===== config.mk =====
export PLATFORM = ihp-sg13g2
export DESIGN_NAME = output_conditioner
export DESIGN_NICKNAME = d
export VERILOG_FILES = /design/src/rtl/output_conditioner.sv
export SDC_FILE = /design/constraint.sdc
export NUM_CORES = 1
export LEC_CHECK = 0
export ABC_AREA = 1
export CORE_AREA = 30 30 93 96
export DETAILED_ROUTE_END_ITERATION = 8
export DIE_AREA = 0 0 123 126
export DONT_BUFFER_PORTS = 1
export PLACE_DENSITY = 0.44
export SYNTH_ARGS = -nofsm -noshare
export SYNTH_HDL_FRONTEND = slang
export SYNTH_SLANG_ARGS = --single-unit

===== constraint.sdc =====
create_clock -name clk -period 2 [get_ports clk]
set_input_delay 0.1 -clock clk [delete_from_list [all_inputs] [get_ports clk]]
set_output_delay 0.1 -clock clk [all_outputs]
set_load 0.01 [all_outputs]

===== src/rtl/output_conditioner.sv =====
// output_conditioner
// Drives one board-facing pin from level requests in the clk domain. Every
// level is held for at least HOLDTIME cycles, so a far-end debouncer with an
// equal or shorter wait never sees chatter. A one-entry pending buffer lets
// the producer post the next level while the current one is still held.
module output_conditioner #(
    parameter int   HOLDTIME     = 4,
    parameter int   COUNTERWIDTH = 8,
    parameter logic RESETLEVEL   = 1'b0
) (
    input  logic clk,
    input  logic rst_n,
    input  logic req_valid,
    input  logic req_level,
    output logic req_ready,
    output logic pin,
    output logic positiveedge,
    output logic negativeedge,
    output logic busy
);

    // Counter reload after a pin change: the change cycle itself counts as the
    // first held cycle, so HOLDTIME-1 more cycles must pass before the next one.
    localparam logic [COUNTERWIDTH-1:0] LOAD = COUNTERWIDTH'(HOLDTIME - 1);

    // State is fully determined by the counter and the pending flag.
    localparam logic [1:0] S_IDLE      = 2'd0;
    localparam logic [1:0] S_HOLD      = 2'd1;
    localparam logic [1:0] S_HOLD_PEND = 2'd2;

    logic                    pin_q,       pin_d;
    logic                    pos_q,       pos_d;
    logic                    neg_q,       neg_d;
    logic [COUNTERWIDTH-1:0] count_q,     count_d;
    logic                    pend_full_q, pend_full_d;
    logic                    pend_lvl_q,  pend_lvl_d;
    logic [1:0]              state;
    logic                    xfer;
    logic                    apply;

    assign req_ready    = !pend_full_q;
    assign busy         = (count_q != '0) || pend_full_q;
    assign xfer         = req_valid && !pend_full_q;
    assign pin          = pin_q;
    assign positiveedge = pos_q;
    assign negativeedge = neg_q;

    // Decode the operating state from registered counter and pending flag.
    always_comb begin
        if (pend_full_q) begin
            state = S_HOLD_PEND;
        end else if (count_q != '0) begin
            state = S_HOLD;
        end else begin
            state = S_IDLE;
        end
    end

    // Next-state logic: decide whether the pin toggles this edge, and manage
    // the hold counter and the pending buffer.
    always_comb begin
        pin_d       = pin_q;
        pos_d       = 1'b0;
        neg_d       = 1'b0;
        count_d     = count_q;
        pend_full_d = pend_full_q;
        pend_lvl_d  = pend_lvl_q;
        apply       = 1'b0;

        case (state)
            S_IDLE: begin
                // A request equal to the current level is accepted and dropped.
                if (xfer && (req_level != pin_q)) begin
                    apply = 1'b1;
                end
            end
            S_HOLD: begin
                count_d = count_q - 1'b1;
                if (xfer) begin
                    pend_full_d = 1'b1;
                    pend_lvl_d  = req_level;
                end
            end
            S_HOLD_PEND: begin
                if (count_q != '0) begin
                    count_d = count_q - 1'b1;
                end else begin
                    // Hold expired: release the buffer; a pending level that
                    // matches the pin is discarded without any edge.
                    pend_full_d = 1'b0;
                    if (pend_lvl_q != pin_q) begin
                        apply = 1'b1;
                    end
                end
            end
            default: begin
            end
        endcase

        if (apply) begin
            pin_d   = ~pin_q;
            pos_d   = ~pin_q;
            neg_d   = pin_q;
            count_d = LOAD;
        end
    end

    // Control and output registers; reset returns to an idle, empty state.
    always_ff @(posedge clk or negedge rst_n) begin
        if (!rst_n) begin
            pin_q       <= RESETLEVEL;
            pos_q       <= 1'b0;
            neg_q       <= 1'b0;
            count_q     <= '0;
            pend_full_q <= 1'b0;
        end else begin
            pin_q       <= pin_d;
            pos_q       <= pos_d;
            neg_q       <= neg_d;
            count_q     <= count_d;
            pend_full_q <= pend_full_d;
        end
    end

    // Pending level is only meaningful while pend_full_q is set.
    always_ff @(posedge clk) begin
        pend_lvl_q <= pend_lvl_d;
    end

endmodule


# [After elaboration in Yosys (flattened, before gate mapping)]
# Index checks and enable logic that the tools add are counted.
[op_classes] bitwise_logic=1 multipliers=0 div_mod_pow=0 eq_ne=7 shift=0 n_lt_le_gt_ge=0 n_reduce_logical=11 mux=14 add_sub_neg=1
[op_table] op="two-way mux 8 bit" count=2
[op_table] op="case mux 8 bit (2 select lines)" count=1
[op_table] op="two-way mux 1 bit" count=8
[op_table] op="nonzero test 8 bit" count=1
[op_table] op="subtractor 8 x 1 -> 8 bit, second input constant" count=1
[op_table] op="!= test 2 bit, second input constant" count=2
[op_table] op="case mux 1 bit (2 select lines)" count=2
[op_table] op="AND reduction 2 bit" count=2
[op_table] op="!= test 3 bit, second input constant" count=1
[op_table] op="AND reduction 3 bit" count=1
[op_table] op="nonzero test 3 bit" count=1
[op_table] op="equality test 2 x 1 -> 1 bit, second input constant" count=1
[op_table] op="equality test 2 bit, second input constant" count=1
[op_table] op="logical AND 1 bit" count=2
[op_table] op="logical NOT 2 bit" count=1
[op_table] op="two-way mux 2 bit" count=1
[op_table] op="!= test 1 bit" count=2
[op_table] op="nonzero test 2 bit" count=1
[op_table] op="logical NOT 1 bit" count=1
[op_table] op="logical OR 1 bit" count=1
[op_table] op="inverter 1 bit" count=1
[totals] latch_bits=0 register_bits=13 mem_bits_rw=0 elab_cells=40 input_bits=4 n_memories=0 output_inout_bits=5 rom_bits=0

# [Longest topological paths before layout]
# Gate-level depths: netlist (run 1).
[logic_depth] word_depth=7 depth_mapped=8 mapped_depth_nobuf=7

# [Least setup slack after synthesis (run 1)]
# No wires, ideal clock.
[synth_timing] path_type="register -> register" startpoint="register count_q[0]" endpoint="register count_q[1]" required_ns=1.878 stages_incl_launch_ff=8 path_buffers=1 synth_period_minus_slack_ns=0.867 setup_ns=0.122 slack_ns=1.133 arrival_time_ns=0.744 path_cell_list="dfrbpq_1 > nor2_2 > nand3_1 > nor3_2 > nand3_1 > buf_4 > nor2_1 > a21oi_1"
[synth_between] elab_chain_cells=7 word_cells_on_any_way=15 classes_between="add/sub: 1; eq/ne: 3; mux: 7; reduce/logical: 4"
[synth_rtl] item="from (decl)" line_no="34" text="logic [COUNTERWIDTH-1:0] count_q, count_d;"
[synth_rtl] item="from (signal assigned)" line_no="120" text="count_q <= count_d;"
[synth_rtl] item="nonzero test 8 bit" line_no="52, 85"
[synth_rtl] item="two-way mux 1 bit" line_no="52" text="end else if (count_q != '0) begin"
[synth_rtl] item="two-way mux 2 bit" line_no="50" text="if (pend_full_q) begin"
[synth_rtl] item="equality test 2 bit / logical NOT 2 bit (equally long branches)" line_no="70" text="case (state)"
[synth_rtl] item="case mux 1 bit (2 select lines)" line_no="70"
[synth_rtl] item="!= test 3 bit (no line) / nonzero test 3 bit (equally long branches)"
[synth_rtl] item="AND reduction 2 bit (no line)"
# Parallel ways exist; a longest one is shown, timed or not. The select of a mux whose other input is x is not followed.
# A chain may end at the register's enable or synchronous reset.

# [Worst setup path in the final report (run 1)]
[layout_timing] startpoint="register count_q[0]" endpoint="output port busy"
[layout_between] elab_chain_cells=2
[layout_rtl] item="nonzero test 8 bit" line_no="42" text="assign busy = (count_q != '0) || pend_full_q;"
[layout_rtl] item="logical OR 1 bit" line_no="42"
[layout_rtl] item="to (decl)" line_no="19" text="output logic busy"
# Every way passes these cells.

==> impl_metrics.toml, run 1 <==
[status]
status = "finished, final reports clean"

[logic_synthesis]
synthXorXnorAreaFrac_pct = 2.67
ys_types = 14
syn_nets = 73
avgSynthCellArea_um2 = 15.8
synth_compound_area_share_pct = 5.00
yosysWarnings = 1
synth-simple-area-share_pct = 24.8
synthTopCellsByArea = "dfrbpq_1 58%, nand2_1 9.3%, inv_1 7.0%"
synth_top_area_share_pct = 58.5
synth-seq-cells = 13
yosysSeqAreaShare_pct = 58.5
syn_inst = 69
synth_comb_area_leader = "simple AND/OR/NAND/NOR gates"
synthesis.area_um2 = 1090
synth_top_cell_by_area = "dfrbpq_1"
synth.area.mux_share_pct = 0

[critical_path]
rrSetupSlack_ns = 0.83
cp.arrival_ns = 1.25
endpoint_kind = "output pin"
path_max_fanout = 8
cp.required_ns = 1.90
critPathKind = "flop to output pin"
start_kind = "flop"

[clocking]
cts.clk_slew.worst_paths_ns = 0.08
cts_sinks = 13
cts_buffers = 3
cts_resized = 0
postCtsSetupRepairBufs = 0
clk_latency_ns = 0.17
cts.htree.levels = 1
holdBufCountCts = 0
clockRootBuffer = "buf_2"
cts_tree = "done"
cts_buffer_depth = 2

[global_route]
grt_pass1_vias = 432
antenna_found_initial = 0
grt_max_degree = 13
overflow = 0
grt_usage_pct = 1.54
grt_pass1_wl_um = 2460

[finish]
syn2layout_area_growth_pct = 6.17
final_common_cell = "inv_1"
fin_nets = 80
diodes = 0
mostFrequentLayoutCells = "15 x inv_1, 14 x nand2_1, 13 x dfrbpq_1, 8 x nor2_1, 5 x nand3_1"
final_util_pct = 28.8
fillCellCount = 278
drive_gt1_share_pct = 8.00

[die]
core_um2 = 4010
die_height_um = 126
rows = 17
io_pins = 9
dieArea_um2 = 15500
die_w_um = 123
start_util_pct = 27.1
taps = 0

[sta]
drv_slew = 0
hold_viol = 0
drv_fanout = 0
period_share_pct = 67.3
setup_viol = 0
fin_skew_ns = 0.00552
worst_slew_pin_slew_ns = 0.297
slew_headroom_pct = 88.2
max_clock_freq_mhz = 743
finalSetupTns_ns = 0
period_minus_slack_ns = 1.35
rsz0062_at_grt = "false"

[pwr]
max-vdd-ir-drop_uv = 1970
p_leak_nw = 180
power_density_nw_per_um2 = 671

[placed_design]
io_buffers = 0
dp_hpwl_um = 1220
gp_congestion = 0.480

[routing]
vias_per_cell = 5.56
drt_wl_total_um = 1620
dr.pass1.iters = 5
wire_per_inst_um = 21.5
vias = 417
drtIter0Drc = 11
postRouteAntennaNets = 0
drc = 0

[min_path]
hold_class = "primary input to async pin"

[job]
cap_viol_max_count = 0
registers in the layout (all words and copies together) (netlist names):
| register | cells |
|---|---|
| pend_lvl_q | 1 |
| pend_full_q | 1 |
| negativeedge | 1 |
| count_q | 8 |
| pin | 1 |
| positiveedge | 1 |
critical path: stages, from the launching register on:
cell and delay (ns):
dfrbpq_1 0.22, nor2_2 0.10, nand3_1 0.12, nor3_2 0.11
nand3_1 0.28, inv_1 0.13, nand2_1 0.12
stage by stage:
step	std cells	instance area (um2)	hold slack, ns	power, W	setup WS (ns)
2_1_floorplan	69	1090	0.197	0.000663	1.13
3_3_place_gp	68	1070	0.205	0.000699	0.851
3_5_place_dp	68	1070	0.205	0.000698	0.837
4_1_cts	72	1110	0.0152	0.000779	0.630
5_1_grt	75	1160	0.000804	0.000827	0.464
6_report	75	1160	0.0235	0.000776	0.654
cell type report:
class / instances / area [um2] / share of cell area (%)
clock buffer: 3 / 27.2 / 2.35
timing repair buffer: 3 / 49.0 / 4.24
inverter: 14 / 76.2 / 6.59
sequential: 13 / 637 / 55.1
multi-input combinational: 40 / 354 / 30.6
clock inverter: 1 / 5.44 / 0.471
tie: 1 / 7.26 / 0.628
cell families after synthesis:
kind of cell              after synthesis
AOI/OAI and AO/OA                       6
xor gates and xnor gates                2
buffers and inverters                  15
DFF                                    13
other                                   1
and+or+nand+nor                        32
report_power, final:
part | total [W] | internal [W] | switching, W
Combinational | 0.000166 | 0.0000654 | 0.000100
Sequential | 0.000526 | 0.000481 | 0.0000447
Clock | 0.0000843 | 0.0000317 | 0.0000524
Total | 0.000776 | 0.000578 | 0.000197
synthesized netlist by cell type, drive strengths merged:
library cell and n:
o21ai 4, nand2 14, nor2 9, nand4 2
nand3 5, buf 1, nor3 2, a21oi 2
tiehi 1, xor2 1, inv 14, dfrbpq 13
xnor2 1
final timing paths:
path / from / to / cells past startpoint
max reg2reg: count_q[0] / count_q[1] / 6
min in group clk: req_level / pend_lvl_q / 2
max in group asynchronous: rst_n / count_q[6] / 1
max: count_q[0] / busy / 6
min: rst_n / pin / 0
min reg2reg: count_q[0] / count_q[0] / 1
per-layer routing:
metal   track usage [%]  wire, um  vias to the layer above
Metal5                0         0                        -
Metal4                0         2                        0
Metal3             2.72       827                        2
Metal2             3.53       786                      183
Metal1                -         -                      232
(Power assumes the default switching activity.)
==> run 2, diff against run 1 <==
- ABC_AREA: 1 -> 0
- PLACE_DENSITY: 0.44 -> 0.45
- clock period: 2 -> 1.1 ns (I/O delays scaled with it)
==> run 2 against run 1 <==
Synthesized cell count is 26% lower. Routed wire length is 4.3% lower. Register-to-register slack worse by 0.71 ns. First-iteration DRC count is 150% higher. Worst setup slack worse by 0.57 ns. Final area is 0.94% lower. Critical path type unchanged.
==> impl_metrics.toml, run 2 <==
[finish]
largest_register_ffs = 8
fillCellCount = 286
finalInstanceArea_um2 = 1140
final_util_pct = 28.6
stdcell_count = 61
syn2layout_area_growth_pct = 9.36
final_common_cell = "dfrbpq_1"
drive_gt1_share_pct = 14.8
fin_nets = 66
regMostFlops = "count_q"
diodes = 0
mostFrequentLayoutCells = "13 x dfrbpq_1, 4 x nor2b_1, 4 x buf_1"

[sta]
setup_viol = 0
finalSetupTns_ns = 0
worst_slew_pin_slew_ns = 0.227
fin_skew_ns = 0.00383
max_clock_freq_mhz = 986
period_share_pct = 92.2
period_minus_slack_ns = 1.01
drv_slew = 0
drv_fanout = 0
rsz0062_at_grt = "false"
hold_viol = 0
slew_headroom_pct = 91.0

[logic_synthesis]
syn_nets = 55
synth_top_cell_by_area = "dfrbpq_1"
yosysMostFrequentCell = "dfrbpq_1"
yosysSeqAreaShare_pct = 60.8
ys_types = 21
synth-seq-cells = 13
avgSynthCellArea_um2 = 20.5
yosysWarnings = 1
synth_top_area_share_pct = 60.8
syn_inst = 51
synthesis.area_um2 = 1050
synthFlopType = "dfrbpq_1"
synthTopCellsByArea = "dfrbpq_1 61%, or3_2 4.2%, xor2_1 4.2%"
synth_top_cells_by_count = "13 x dfrbpq_1, 4 x nor2b_1"

[clocking]
postCtsSetupRepairBufs = 0
cts_sinks = 13
cts.htree.levels = 1
clk_latency_ns = 0.17
cts.clk_slew.worst_paths_ns = 0.08
cts_buffer_depth = 2
cts_tree = "done"
clockRootBuffer = "buf_2"
cts_buffers = 3

[min_path]
holdPathEnd = "pend_lvl_q"
hold_start = "req_level"
hold_class = "primary input to flop"
hold_depth = 1

[global_route]
grt_pass1_vias = 367
grt_pass1_wl_um = 2340
grt_usage_pct = 1.42
antenna_found_initial = 0
grt_max_degree = 13
overflow = 0

[die]
core_um2 = 4010
taps = 0
start_util_pct = 26.1
io_pins = 9
dieArea_um2 = 15500
rows = 17
die_height_um = 126
die_w_um = 123

[routing]
wire_per_inst_um = 25.4
wl_metal4_um = 12
drc = 0
drt_wl_total_um = 1550
wl_metal3_um = 658
vias_per_cell = 6.02
dr.pass1.iters = 2
postRouteAntennaNets = 0
vias = 367
metal2_length_um = 877
drtIter0Drc = 27

[placed_design]
io_buffers = 0
dp_hpwl_um = 1160
gp_congestion = 0.479
postPlaceCellArea_um2 = 1060
placed_cells = 53

[critical_path]
start_kind = "flop"
r2r_start = "count_q[0]"
endpoint_kind = "output pin"
rrSetupSlack_ns = 0.12
path_max_fanout = 5
cp.required_ns = 1.04
critPathKind = "flop to output pin"
cp.arrival_ns = 0.96
r2r-end = "count_q[6]"
rr_worst_depth = 4

[status]
status = "finished, final reports clean"

[pwr]
max-vdd-ir-drop_uv = 4660
p_leak_nw = 181
power_density_nw_per_um2 = 1180

[job]
cap_viol_max_count = 0
## run 2: cell count changes after synthesis, sizes merged, moves of 2 or more
cell | previous run | this run
xor2 | 1 | 3
mux2 | 0 | 2
a21o | 0 | 2
nand3 | 5 | 0
nand4 | 2 | 0
and2 | 0 | 2
nor2 | 9 | 3
nand2 | 14 | 3
inv | 14 | 2
or3 | 0 | 3
nor2b | 0 | 5
o21ai | 4 | 2
## run 2: worst max path at each step
stage	startpoint	to
finish	count_q[5]	busy
global route	count_q[3]	busy
CTS	count_q[5]	busy
detailed placement	count_q[0]	count_q[6]
global placement	count_q[0]	count_q[6]
floorplan	count_q[0]	count_q[6]
## run 2: area by class of cell
cell class              count  area [um2]  area share [%]
clock buffers               3        27.2            2.38
clock inverters             1        5.44           0.475
inverters                   2        10.9           0.951
multi-input cells          35         396            34.5
flip-flops and latches     13         637            55.6
tie cells                   1        7.26           0.634
repair buffers              6        61.7            5.39
## run 2: through the flow
| step | hold slack (ns) | setup WS (ns) | total power [W] |
|---|---|---|---|
| 4_1_cts | 0.00729 | 0.0395 | 0.00136 |
| 3_3_place_gp | 0.161 | 0.121 | 0.00120 |
| 2_1_floorplan | 0.152 | 0.176 | 0.00112 |
| 6_report | 0.0117 | 0.0859 | 0.00135 |
| 3_5_place_dp | 0.161 | 0.122 | 0.00120 |
| 5_1_grt | 0.00192 | 0.00144 | 0.00142 |
## run 2: what timing repair did
action                                  in CTS  in global routing
gates resized for setup                      0                  1
endpoints found under the setup margin       0                  1
hold buffers                                 2                  0
hold endpoints to repair                    13                  0
## run 2: logic make-up (layout without fill, tap and decap cells)
group | Yosys count | after routing | share of synthesized area (%)
other | 1 | 1 | 0.693
buffers and inverters | 2 | 12 | 1.04
xor gates and xnor gates | 4 | 4 | 5.55
and+or+nand+nor | 22 | 22 | 21.5
DFF | 13 | 13 | 60.8
AOI/OAI and AO/OA | 7 | 7 | 6.93
muxes | 2 | 2 | 3.47
## run 2: report_power, final
group | internal [W] | switching, W | total, W
clock | 0.0000577 | 0.0000966 | 0.000154
combinational | 0.000177 | 0.000168 | 0.000346
sequential | 0.000791 | 0.0000561 | 0.000847
## run 2: critical path, stage by stage, from the launching register on
cell,delay [ns]
dfrbpq_1,0.23
or4_1,0.22
nor3_2,0.12
buf_1,0.13
nand2_2,0.08
## run 2: metal layers
layer	track usage [%]	share of wire [%]	vias up
Metal3	1.94	43	2
Metal2	4.03	57	163
Metal5	0	0	-
Metal4	0	0.78	0
Metal1	-	-	202
==> run 3, diff against run 2 <==
- CELL_PAD_IN_SITES_DETAIL_PLACEMENT: not set -> 1
- CELL_PAD_IN_SITES_GLOBAL_PLACEMENT: not set -> 2
- PLACE_DENSITY: 0.45 -> 0.58
==> run 3 against run 2 <==
Register-to-register slack lost 0.04 ns. Clock skew is essentially flat. Clock power grew 3%. Via count grew 3.8%. Count of clock-buffer cells in the layout is the same. Critical endpoint unchanged.
==> impl_metrics.toml, run 3 (synthesized netlist as in run 2, its figures left out) <==
[status]
status = "finished, final reports clean"

[clocking]
cts_buffers = 3
cts_buffer_depth = 2
postCtsSetupRepairBufs = 0
cts.htree.levels = 1
cts_tree = "done"
clockRootBuffer = "buf_2"
cts_sinks = 13
cts.clk_slew.worst_paths_ns = 0.08
clk_latency_ns = 0.18

[finish]
regArea_um2 = 637
diodes = 0
final_common_cell = "dfrbpq_1"
regMostFlops = "count_q"
largest_register_ffs = 8
fillCellCount = 291
fin_nets = 67
mostFrequentLayoutCells = "13 x dfrbpq_1, 4 x nor2b_1, 4 x buf_1"
drive_gt1_share_pct = 14.5
syn2layout_area_growth_pct = 10.9
multiInputGateArea_um2 = 396

[sta]
worst_slack_ns = 0.0830
max_clock_freq_mhz = 983
period_share_pct = 92.5
finalSetupTns_ns = 0
hold_viol = 0
drv_fanout = 0
fin_skew_ns = 0.00429
rsz0062_at_grt = "false"
setup_viol = 0
period_minus_slack_ns = 1.02
drv_slew = 0
worst_slew_pin_slew_ns = 0.244
slew_headroom_pct = 90.3

[global_route]
grt_max_degree = 13
overflow = 0
grt_pass1_vias = 423
grt_usage_pct = 1.59
grtUsagemetal3_pct = 2.90
antenna_found_initial = 0
grt_pass1_wl_um = 2610
globalRoutemetal4Util_pct = 0
busiest_layer = "Metal2"
grt_util_metal2_pct = 3.53

[die]
die_w_um = 123
start_util_pct = 26.1
io_pins = 9
die_height_um = 126
core_um2 = 4010
rows = 17
dieArea_um2 = 15500
taps = 0

[routing]
vias_per_cell = 6.15
wire_per_inst_um = 27.0
wl_metal4_um = 7
drc = 0
drtIter0Drc = 5
dr.pass1.iters = 2
vias = 381
postRouteAntennaNets = 0
wl_metal3_um = 835
drt_wl_total_um = 1680
metal2_length_um = 833

[critical_path]
cp.arrival_ns = 0.96
r2r-end = "count_q[6]"
cp.required_ns = 1.04
crit_start = "count_q[3]"
endpoint_kind = "output pin"
rrSetupSlack_ns = 0.08
path_max_fanout = 4
start_kind = "flop"
rr_worst_depth = 4
critPathKind = "flop to output pin"
worstSetupEndpoint = "busy"
r2r_start = "count_q[0]"

[pwr]
power_density_nw_per_um2 = 1170
seqPwrFrac_pct = 62.5
p_leak_nw = 177
p_int_w = 0.00103
max-vdd-ir-drop_uv = 3680
switching_share_pct = 24.5
netSwitchingPower_w = 0.000333
clkPwrFrac_pct = 11.7
comb_power_share_pct = 25.8

[placed_design]
pre_cts_ws_ns = 0.125
dp_hpwl_um = 1230
gp_congestion = 0.477
io_buffers = 0

[job]
cap_viol_max_count = 0

[min_path]
hold_class = "primary input to flop"
-- run 3: how the worst min path moves through the flow --
stage,from,cells after the start,end,slack [ns]
after global placement,rst_n,0,negativeedge,0.16
final,req_valid,3,pend_lvl_q,0.15
after detailed placement,rst_n,0,pin,0.16
after global routing,req_valid,3,pend_lvl_q,0.15
after floorplan,rst_n,0,count_q[0],0.15
after CTS,req_valid,3,pend_lvl_q,0.14
-- run 3: worst max-delay path, cell delays in order, from the launching register on --
cell and delay, ns:
dfrbpq_1 0.22, or4_1 0.24, nor3_2 0.12, buf_1 0.13, nand2_2 0.08
-- run 3: per-layer routing --
| layer | share of wire (%) | up-vias |
|---|---|---|
| Metal1 | - | 204 |
| Metal2 | 50 | 175 |
| Metal3 | 50 | 2 |
| Metal4 | 0.42 | 0 |
| Metal5 | 0 | - |
-- run 3: power by group through the flow --
| stage | combinational [W] | clock [W] | sequential (W) |
|---|---|---|---|
| after floorplan | 0.000258 | 0 | 0.000862 |
| after detailed placement | 0.000338 | 0 | 0.000867 |
| after CTS | 0.000354 | 0.000171 | 0.000852 |
| final | 0.000352 | 0.000159 | 0.000850 |
| after global routing | 0.000394 | 0.000183 | 0.000859 |
| after global placement | 0.000340 | 0 | 0.000868 |
-- run 3: cell type report --
cell class              instances  share of cell area (%)
clock inverters                 1                   0.469
repair buffers                  7                    6.72
flip-flops and latches         13                    54.8
clock buffers                   3                    2.34
multi-input cells              35                    34.1
tie cells                       1                   0.625
inverters                       2                   0.937
-- run 3: per-stage QoR --
stage	hold slack [ns]	cells	util, %	area [um2]	total power, W
after floorplan	0.152	51	-	1050	0.00112
after global placement	0.162	53	26.5	1060	0.00121
after detailed placement	0.163	53	26.5	1060	0.00121
after CTS	0.144	60	28.5	1140	0.00138
after global routing	0.148	62	29.0	1160	0.00144
final	0.152	62	29.0	1160	0.00136
-- run 3: what timing repair did --
item	4_1_cts	5_1_grt
endpoints found under the setup margin	0	1
gates resized for setup	0	1
hold buffers	3	0
endpoints found under the hold margin	14	0
